===== src/rtl/lsu_pkg.sv =====
// Shared constants, state type and request error check for the load/store access controller.
package lsu_pkg;

    localparam logic [2:0] F3_B  = 3'd0;
    localparam logic [2:0] F3_H  = 3'd1;
    localparam logic [2:0] F3_W  = 3'd2;
    localparam logic [2:0] F3_BU = 3'd4;
    localparam logic [2:0] F3_HU = 3'd5;

    typedef enum logic [2:0] {
        S_IDLE  = 3'd0,
        S_LD_RD = 3'd1,
        S_ST_RD = 3'd2,
        S_ST_WR = 3'd3,
        S_RSP   = 3'd4
    } lsu_state_e;

    // Misaligned, unsupported for the direction, or beyond the memory depth.
    function automatic logic access_err(input logic        write,
                                        input logic [2:0]  funct3,
                                        input logic [31:0] addr,
                                        input logic [31:0] depth);
        logic bad;
        case (funct3)
            F3_B:    bad = 1'b0;
            F3_BU:   bad = write;
            F3_H:    bad = addr[0];
            F3_HU:   bad = write | addr[0];
            F3_W:    bad = (addr[1:0] != 2'b00);
            default: bad = 1'b1;
        endcase
        if ({2'b00, addr[31:2]} >= depth) begin
            bad = 1'b1;
        end
        return bad;
    endfunction

endpackage


===== src/rtl/lsu_lane_align.sv =====
// Combinational lane handling: load byte/half extraction with extension, and store lane merge.
module lsu_lane_align
    import lsu_pkg::*;
(
    input  logic [31:0] word,
    input  logic [1:0]  offset,
    input  logic [2:0]  funct3,
    input  logic [31:0] wdata,
    output logic [31:0] load_data,
    output logic [31:0] store_word
);

    logic [31:0] byte_shifted;
    logic [31:0] half_shifted;
    logic [7:0]  ld_byte;
    logic [15:0] ld_half;

    always_comb begin
        byte_shifted = word >> {offset, 3'b000};
        half_shifted = word >> {offset[1], 4'b0000};
        ld_byte      = byte_shifted[7:0];
        ld_half      = half_shifted[15:0];

        case (funct3)
            F3_B:    load_data = {{24{ld_byte[7]}}, ld_byte};
            F3_BU:   load_data = {24'h000000, ld_byte};
            F3_H:    load_data = {{16{ld_half[15]}}, ld_half};
            F3_HU:   load_data = {16'h0000, ld_half};
            default: load_data = word;
        endcase

        store_word = word;
        case (funct3)
            F3_B:    store_word[{offset, 3'b000} +: 8]     = wdata[7:0];
            F3_H:    store_word[{offset[1], 4'b0000} +: 16] = wdata[15:0];
            default: store_word = wdata;
        endcase
    end

endmodule


===== src/rtl/lsu_access_ctrl.sv =====
// Load/store access controller: byte-addressed core requests to word memory, RMW for sub-word stores.
//  state   | meaning
//  S_IDLE  | ready for a request, memory idle
//  S_LD_RD | memory read, extracted load data captured
//  S_ST_RD | memory read for sub-word store, merged word captured
//  S_ST_WR | memory write of merged or full word
//  S_RSP   | one-cycle response pulse
module lsu_access_ctrl
    import lsu_pkg::*;
#(
    parameter int unsigned MEM_DEPTH = 64
) (
    input  logic        clk,
    input  logic        reset,
    input  logic        req_valid,
    output logic        req_ready,
    input  logic        req_write,
    input  logic [2:0]  req_funct3,
    input  logic [31:0] req_addr,
    input  logic [31:0] req_wdata,
    output logic        rsp_valid,
    output logic [31:0] rsp_rdata,
    output logic        rsp_err,
    output logic [31:0] mem_addr,
    output logic [31:0] mem_wdata,
    output logic        mem_read,
    output logic        mem_write,
    input  logic [31:0] mem_rdata
);

    lsu_state_e  state;
    logic [31:0] addr_q;
    logic [31:0] wdata_q;
    logic [2:0]  funct3_q;
    logic        write_q;
    logic        err_q;
    logic [31:0] data_q;
    logic        req_err;
    logic [31:0] load_data;
    logic [31:0] store_word;

    assign req_err = access_err(req_write, req_funct3, req_addr, 32'(MEM_DEPTH));

    lsu_lane_align u_lane_align (
        .word       (mem_rdata),
        .offset     (addr_q[1:0]),
        .funct3     (funct3_q),
        .wdata      (wdata_q),
        .load_data  (load_data),
        .store_word (store_word)
    );

    // Strobes decode straight from state so an asserted reset removes them immediately.
    assign req_ready = (state == S_IDLE);
    assign mem_read  = (state == S_LD_RD) || (state == S_ST_RD);
    assign mem_write = (state == S_ST_WR);
    assign rsp_valid = (state == S_RSP);
    assign rsp_err   = (state == S_RSP) && err_q;
    assign rsp_rdata = (state == S_RSP && !write_q && !err_q) ? data_q : 32'h0;
    assign mem_addr  = (state == S_IDLE) ? 32'h0 : {2'b00, addr_q[31:2]};
    assign mem_wdata = (state == S_ST_WR) ? data_q : 32'h0;

    always_ff @(posedge clk or negedge reset) begin
        if (!reset) begin
            state    <= S_IDLE;
            addr_q   <= 32'h0;
            wdata_q  <= 32'h0;
            funct3_q <= 3'd0;
            write_q  <= 1'b0;
            err_q    <= 1'b0;
            data_q   <= 32'h0;
        end else begin
            case (state)
                S_IDLE: begin
                    if (req_valid) begin
                        addr_q   <= req_addr;
                        wdata_q  <= req_wdata;
                        funct3_q <= req_funct3;
                        write_q  <= req_write;
                        err_q    <= req_err;
                        // Full-word stores go straight to the write with the core's data.
                        data_q   <= req_write ? req_wdata : 32'h0;
                        if (req_err)
                            state <= S_RSP;
                        else if (!req_write)
                            state <= S_LD_RD;
                        else if (req_funct3 == F3_W)
                            state <= S_ST_WR;
                        else
                            state <= S_ST_RD;
                    end
                end
                S_LD_RD: begin
                    data_q <= load_data;
                    state  <= S_RSP;
                end
                S_ST_RD: begin
                    data_q <= store_word;
                    state  <= S_ST_WR;
                end
                S_ST_WR: state <= S_RSP;
                S_RSP:   state <= S_IDLE;
                default: state <= S_IDLE;
            endcase
        end
    end

endmodule


===== config.mk =====
export PLATFORM = ihp-sg13g2
export DESIGN_NAME = lsu_access_ctrl
export DESIGN_NICKNAME = d
export VERILOG_FILES = /design/src/rtl/lsu_pkg.sv /design/src/rtl/lsu_lane_align.sv /design/src/rtl/lsu_access_ctrl.sv
export SDC_FILE = /design/constraint.sdc
export NUM_CORES = 1
export LEC_CHECK = 0
export ABC_AREA = 1
export BUFFER_PORTS_ARGS = -buffer_cell sg13g2_buf_2
export CORE_MARGIN = 22
export CORE_UTILIZATION = 30
export CTS_CLUSTER_SIZE = 8
export DETAILED_ROUTE_END_ITERATION = 8
export PLACE_DENSITY = 0.56
export SYNTH_ARGS = -nofsm -noshare
export SYNTH_HDL_FRONTEND = slang
export SYNTH_SLANG_ARGS = --single-unit

===== constraint.sdc =====
create_clock -name clk -period 2.3 [get_ports clk]
set_clock_uncertainty 0.1 [all_clocks]
set_input_delay 0.46 -clock clk [delete_from_list [all_inputs] [get_ports clk]]
set_output_delay 0.46 -clock clk [all_outputs]
set_load 0.05 [all_outputs]

==> metrics.csv, run 1 <==
metric,value,unit
cts_sinks,104,
report.final.slew_viol_count,0,
synth.distinct_cells,24,
initialDrtViolationCount,390,
clkTransAtPathRegs,0.03,ns
cts_max_level,4,
routabilityCongestion,0.576,
cts_tree,done,
die_area,63600,um^2
clock_path_buffers,2,
num_rows,54,
vias,7596,
finalSetupTns,0,ns
via_per_inst,5.67,
antenna_left,0,
violations,fanout limit,
overflow,0,
drv_fanout,1,
postLayoutCoreUtil,0.372,
power_density,612,nW/um^2
clk_latency,0.30,ns
cp_slowest_cell,inv_1,
vdd_drop_max,12.2,mV
syn_to_final_growth,21.4,%
synth_seq_cells,104,
drc,0,
core_area,42400,um^2
routedLengthmetal2,18400,um
initial_utilization,0.306,
synth_cells,1068,
critPathMaxStageDelay,0.22,ns
p_leak,1720,nW
arrival,1.54,ns
startpoint_type,flop,
root_buffer,buf_8,
num_tap_cells,0,
finalHoldViolCount,0,
grt_pass1_vias,7873,
io_pins,204,
syn_area,13000,um^2
fmax,0.476,GHz
postCtsSetupBuffers,0,
finalCritPeriodShare,0.914,
num-nets-final,1436,
wl_metal4,1360,um
worstMarginPinSlew,0.311,ns
rsz0062_at_grt,no,
io_buffers,201,
grtUsageTotal,0.0794,
yosys_warnings,1,
place_hpwl,32400,um
hp-class,flop to flop,
slew_headroom,0.876,
diodes,0,
timing.final.crit_period,2.10,ns
synth_ff_type,dfrbpq_1,
antenna_found_initial,0,
wl,38600,um
status,"complete, but fails checks",
grt_pass1_wl,56900,um
cts_resized,0,
worstSetupEndpointType,output pin,
seq_area_frac_synth,0.392,
required,1.74,ns
die_w,252,um
cts_buffers,17,
dp_slack,0.497,ns
fin_ws,0.199,ns
setup_violations,0,
drtPass1Iterations,4,
drive_gt1_frac,0.193,
routedWlPerCell,28.8,um
grt_max_degree,17,
synth.avg_cell_area,12.2,um^2
crit_fanout,8,
dieHeight,252,um
crit_type,flop to output pin,
wl_metal3,18800,um
cts_hold_buf,0,
crit_chain,"inv_1, nand2_1, nor2_1, inv_1, buf_4, buf_1, nor2_1, buf_2",
drv_cap,0,
per-layer routing:
layer | share of wire | vias up | track usage
Metal5 | 0 | - | 0
Metal4 | 0.035 | 0 | 0.00163
Metal3 | 0.49 | 176 | 0.140
Metal2 | 0.48 | 3447 | 0.181
Metal1 | - | 3973 | -
per-stage QoR:
stage,power (mW),hold slack [ns],instance area [um^2],std cells
CTS,9.68,0.205,15800,1339
global placement,8.01,0.193,15000,1314
detailed placement,8.04,0.194,15000,1314
finish,9.65,0.205,15800,1339
global route,10.2,0.211,15800,1339
floorplan,6.89,0.179,13000,1069
power breakdown:
| part | switching, mW | internal (mW) |
|---|---|---|
| Clock | 0.556 | 1.05 |
| Sequential | 0.408 | 3.64 |
| Combinational | 2.65 | 1.34 |
| Total | 3.61 | 6.04 |
registers in the layout, summed over array words and instances (netlist names):
signal,count
addr_q,32
data_q,32
wdata_q,32
funct3_q,3
state,3
err_q,1
write_q,1
cell type report:
type | count | area, um^2
Fill cell | 2888 | 26600
Multi-Input combinational cell | 780 | 6550
Sequential cell | 104 | 5090
Timing Repair Buffer | 310 | 2660
Clock buffer | 17 | 749
Inverter | 118 | 664
Clock inverter | 8 | 43.5
Tie cell | 2 | 14.5
logic make-up (layout without fill, tap and decap cells):
kind of cell,after synthesis,count (layout),share of synthesized area
and+or+nand+nor,609,609,0.369
muxes,21,21,0.0293
AOI/OAI and AO/OA,150,150,0.106
DFF,104,104,0.392
other,1,2,0.000558
buffers and inverters,183,453,0.104
Yosys cell counts, types with 13 or more instances:
cell type / number / area (um^2)
dfrbpq_1: 104 / 5090
o21ai_1: 38 / 345
buf_2: 18 / 163
nand4_1: 17 / 185
a21oi_1: 108 / 980
mux2_1: 21 / 381
inv_1: 112 / 610
buf_1: 30 / 218
nand3_1: 72 / 653
nor2_2: 13 / 142
nor2_1: 220 / 1600
nand2_1: 228 / 1650
nor2b_1: 40 / 363
worst max-delay path, delay by kind of cell (launching register included):
family / cells / cell delay [ns]
buf+inv: 5 / 0.74
simple gates: 3 / 0.29
flops: 1 / 0.20
path summary, 6_finish.rpt:
kind,start,to,slack (ns),cells past startpoint
setup reg to reg,addr_q[1]$_DFFE_PN0P_,data_q[22]$_DFFE_PN0P_,0.57,9
min in group asynchronous,reset,wdata_q[30]$_DFFE_PN0P_,0.34,1
setup / recovery,state[2]$_DFFE_PN0P_,mem_wdata[28],0.20,8
hold reg to reg,wdata_q[16]$_DFFE_PN0P_,wdata_q[16]$_DFFE_PN0P_,0.21,2
hold / removal,wdata_q[16]$_DFFE_PN0P_,wdata_q[16]$_DFFE_PN0P_,0.21,2
max in group asynchronous,reset,wdata_q[10]$_DFFE_PN0P_,1.22,3
cells in the final DEF (no fill, tap or decap):
cell | Yosys | final
a21oi_1 | 108 | 108
nand2b_1 | 2 | 2
tielo | 1 | 2
o21ai_1 | 38 | 38
nand2_2 | 5 | 5
buf_1 | 30 | 96
a22oi_1 | 1 | 1
buf_2 | 18 | 211
mux2_1 | 21 | 21
nor2_2 | 13 | 13
nand2_1 | 228 | 228
buf_16 | 0 | 16
nand3b_1 | 4 | 4
nor2_1 | 220 | 220
buf_8 | 6 | 2
a21oi_2 | 3 | 3
inv_2 | 3 | 3
buf_4 | 11 | 2
nand3_1 | 72 | 72
nor2b_1 | 40 | 40
nand4_1 | 17 | 17
nor3_1 | 8 | 8
inv_4 | 3 | 3
dfrbpq_1 | 104 | 104
inv_1 | 112 | 120
(Power assumes the default switching activity.)
==> run 2, diff against run 1 <==
- SYNTH_HIERARCHICAL: default -> 1
==> metrics.csv, run 2 <==
metric,value,unit,change
fmax,0.479,GHz,was 0.476 GHz
cts_sinks,104,,unchanged
grt_pass1_vias,7007,,"was 7,873"
die_w,251,um,was 252 um
gr-usage-metal3,0.128,,was 0.140
synth.distinct_cells,30,,was 24
arrival,1.53,ns,was 1.54 ns
r2r_cells,12,,was 9
synth_ff_type,dfrbpq_1,,unchanged
metal4_usage,0.00106,,was 0.00163
synth_cells,897,,"was 1,068"
cts_hold_buf,0,,unchanged
crit_fanout,8,,unchanged
grt_max_degree,17,,unchanged
die_area,63000,um^2,"was 63,600 um^2"
wl,35800,um,"was 38,600 um"
initial_utilization,0.305,,was 0.306
drc,0,,unchanged
antenna_left,0,,unchanged
mostFrequentLayoutCells,"buf_2, nand2_1, dfrbpq_1, nor2_1, inv_1",,"was nand2_1, nor2_1, buf_2, inv_1, a21oi_1"
num-nets-final,1267,,"was 1,436"
crit_type,flop to output pin,,unchanged
postCtsSetupBuffers,0,,unchanged
num_tap_cells,0,,unchanged
synth.area.top_cells,"dfrbpq_1, nand2_1, mux2_1",,"was dfrbpq_1, nand2_1, nor2_1"
seq_area_frac_synth,0.397,,was 0.392
via_per_inst,5.72,,was 5.67
dp_slack,0.405,ns,was 0.497 ns
core_area,42100,um^2,"was 42,400 um^2"
clkTransAtPathRegs,0.03,ns,about the same
clk_latency,0.30,ns,about the same
synth.avg_cell_area,14.3,um^2,was 12.2 um^2
slew_headroom,0.867,,was 0.876
synthTopCellsByCount,"nand2_1, dfrbpq_1, nor2_1",,"was nand2_1, nor2_1, inv_1"
overflow,0,,unchanged
finalCritPeriodShare,0.907,,was 0.914
routedWlPerCell,30.6,um,was 28.8 um
status,"complete, but fails checks",,unchanged
rsz0062_at_grt,no,,unchanged
whs_path_depth,2,,unchanged
diodes,0,,unchanged
synth_top_cell_by_area,dfrbpq_1,,unchanged
power_density,586,nW/um^2,was 612 nW/um^2
drv_fanout,1,,unchanged
worstMarginPinSlew,0.332,ns,was 0.311 ns
p_leak,1750,nW,was 1720 nW
routabilityCongestion,0.564,,was 0.576
antenna_found_initial,0,,unchanged
hold_end,addr_q[12]$_DFFE_PN0P_,,was wdata_q[16]$_DFFE_PN0P_
layout_commonest_cell,buf_2,,was nand2_1
cts_tree,done,,unchanged
grtUsageTotal,0.0750,,was 0.0794
required,1.74,ns,about the same
setup_violations,0,,unchanged
reg_top3,"addr_q: 32 flops, data_q: 32 flops, wdata_q: 32 flops",,unchanged
yosys_warnings,4,,was 1
startpoint_type,flop,,unchanged
synth_seq_cells,104,,unchanged
syn_to_final_growth,19.6,%,was 21.4%
violations,fanout limit,,unchanged
post-synth-top-count-cell,nand2_1,,unchanged
hp-class,flop to flop,,unchanged
dieHeight,251,um,was 252 um
place_hpwl,30300,um,"was 32,400 um"
vdd_drop_max,10.8,mV,was 12.2 mV
syn_area,12800,um^2,"was 13,000 um^2"
io_pins,204,,unchanged
r2r_slack,0.57,ns,about the same
finalSetupTns,0,ns,unchanged
drv_cap,0,,unchanged
timing.final.crit_period,2.09,ns,was 2.10 ns
grt_pass1_wl,51900,um,"was 56,900 um"
io_buffers,201,,unchanged
grtUsagemetal2,0.176,,was 0.181
synth_top_area_share,0.397,,was 0.392
drive_gt1_frac,0.290,,was 0.193
fin_ws,0.213,ns,was 0.199 ns
hold_start,addr_q[12]$_DFFE_PN0P_,,was wdata_q[16]$_DFFE_PN0P_
clock_path_buffers,2,,unchanged
initialDrtViolationCount,325,,was 390
reg2reg_from,funct3_q[1]$_DFFE_PN0P_,,was addr_q[1]$_DFFE_PN0P_
top_usage_layer,Metal2,,unchanged
cts_buffers,17,,unchanged
root_buffer,buf_8,,unchanged
postLayoutCoreUtil,0.365,,was 0.372
worstSetupEndpointType,output pin,,unchanged
vias,6698,,"was 7,596"
finalHoldViolCount,0,,unchanged
rr_endpoint,data_q[23]$_DFFE_PN0P_,,was data_q[22]$_DFFE_PN0P_
drtPass1Iterations,4,,unchanged
num_rows,54,,unchanged
cts_max_level,4,,unchanged
report.final.slew_viol_count,0,,unchanged
cts_resized,0,,unchanged
[run 2: metrics by stage]
step	std cells	power, mW	cell area (um^2)	hold slack [ns]
6_report	1170	9.01	15400	0.189
3_5_place_dp	1145	7.42	14600	0.183
5_1_grt	1170	9.52	15400	0.205
3_3_place_gp	1145	7.42	14600	0.181
4_1_cts	1170	9.06	15400	0.192
2_1_floorplan	898	6.64	12900	0.165
[run 2: worst max-delay path by stage]
| stage | start | to | slack (ns) | cells after the start |
|---|---|---|---|---|
| floorplan | state[0]$_DFFE_PN0P_ | rsp_rdata[10] | 0.39 | 6 |
| global placement | state[2]$_DFFE_PN0P_ | mem_wdata[27] | 0.42 | 7 |
| detailed placement | state[2]$_DFFE_PN0P_ | mem_wdata[26] | 0.40 | 7 |
| CTS | state[2]$_DFFE_PN0P_ | mem_wdata[26] | 0.08 | 7 |
| global route | state[2]$_DFFE_PN0P_ | mem_wdata[14] | 0.04 | 7 |
| finish | state[2]$_DFFE_PN0P_ | mem_wdata[27] | 0.21 | 7 |
[run 2: logic make-up (layout without fill, tap and decap cells)]
| group | Yosys count | count (layout) | synth area share |
|---|---|---|---|
| flops | 104 | 104 | 0.397 |
| simple gates | 434 | 434 | 0.278 |
| compound gates | 151 | 151 | 0.135 |
| mux | 57 | 57 | 0.0805 |
| buf+inv | 150 | 422 | 0.110 |
| other cells | 1 | 2 | 0.000565 |
[run 2: report_power, final]
part	switching (mW)	internal, mW
logic	2.00	1.30
clock network	0.562	1.05
registers	0.443	3.65
[run 2: worst max-delay path, cell delays in order, from the launching register on]
cell	delay (ns)
dfrbpq_1	0.22
inv_2	0.06
nand2_2	0.07
nor2_1	0.25
inv_2	0.20
buf_1	0.18
nor2_1	0.09
buf_2	0.16
[run 2: layer usage]
layer	wire length, um	vias up	part of all wire
Metal3	17300	132	0.48
Metal4	977	2	0.027
Metal1	-	3520	-
Metal5	3	-	0.000084
Metal2	17500	3044	0.49
[run 2: area by class of cell]
class                           instances  area, um^2
Clock buffer                           17         749
Clock inverter                          8        43.5
Fill cell                            2777       26800
Inverter                               99         568
Multi-Input combinational cell        642        6340
Sequential cell                       104        5090
Tie cell                                2        14.5
Timing Repair Buffer                  298        2560
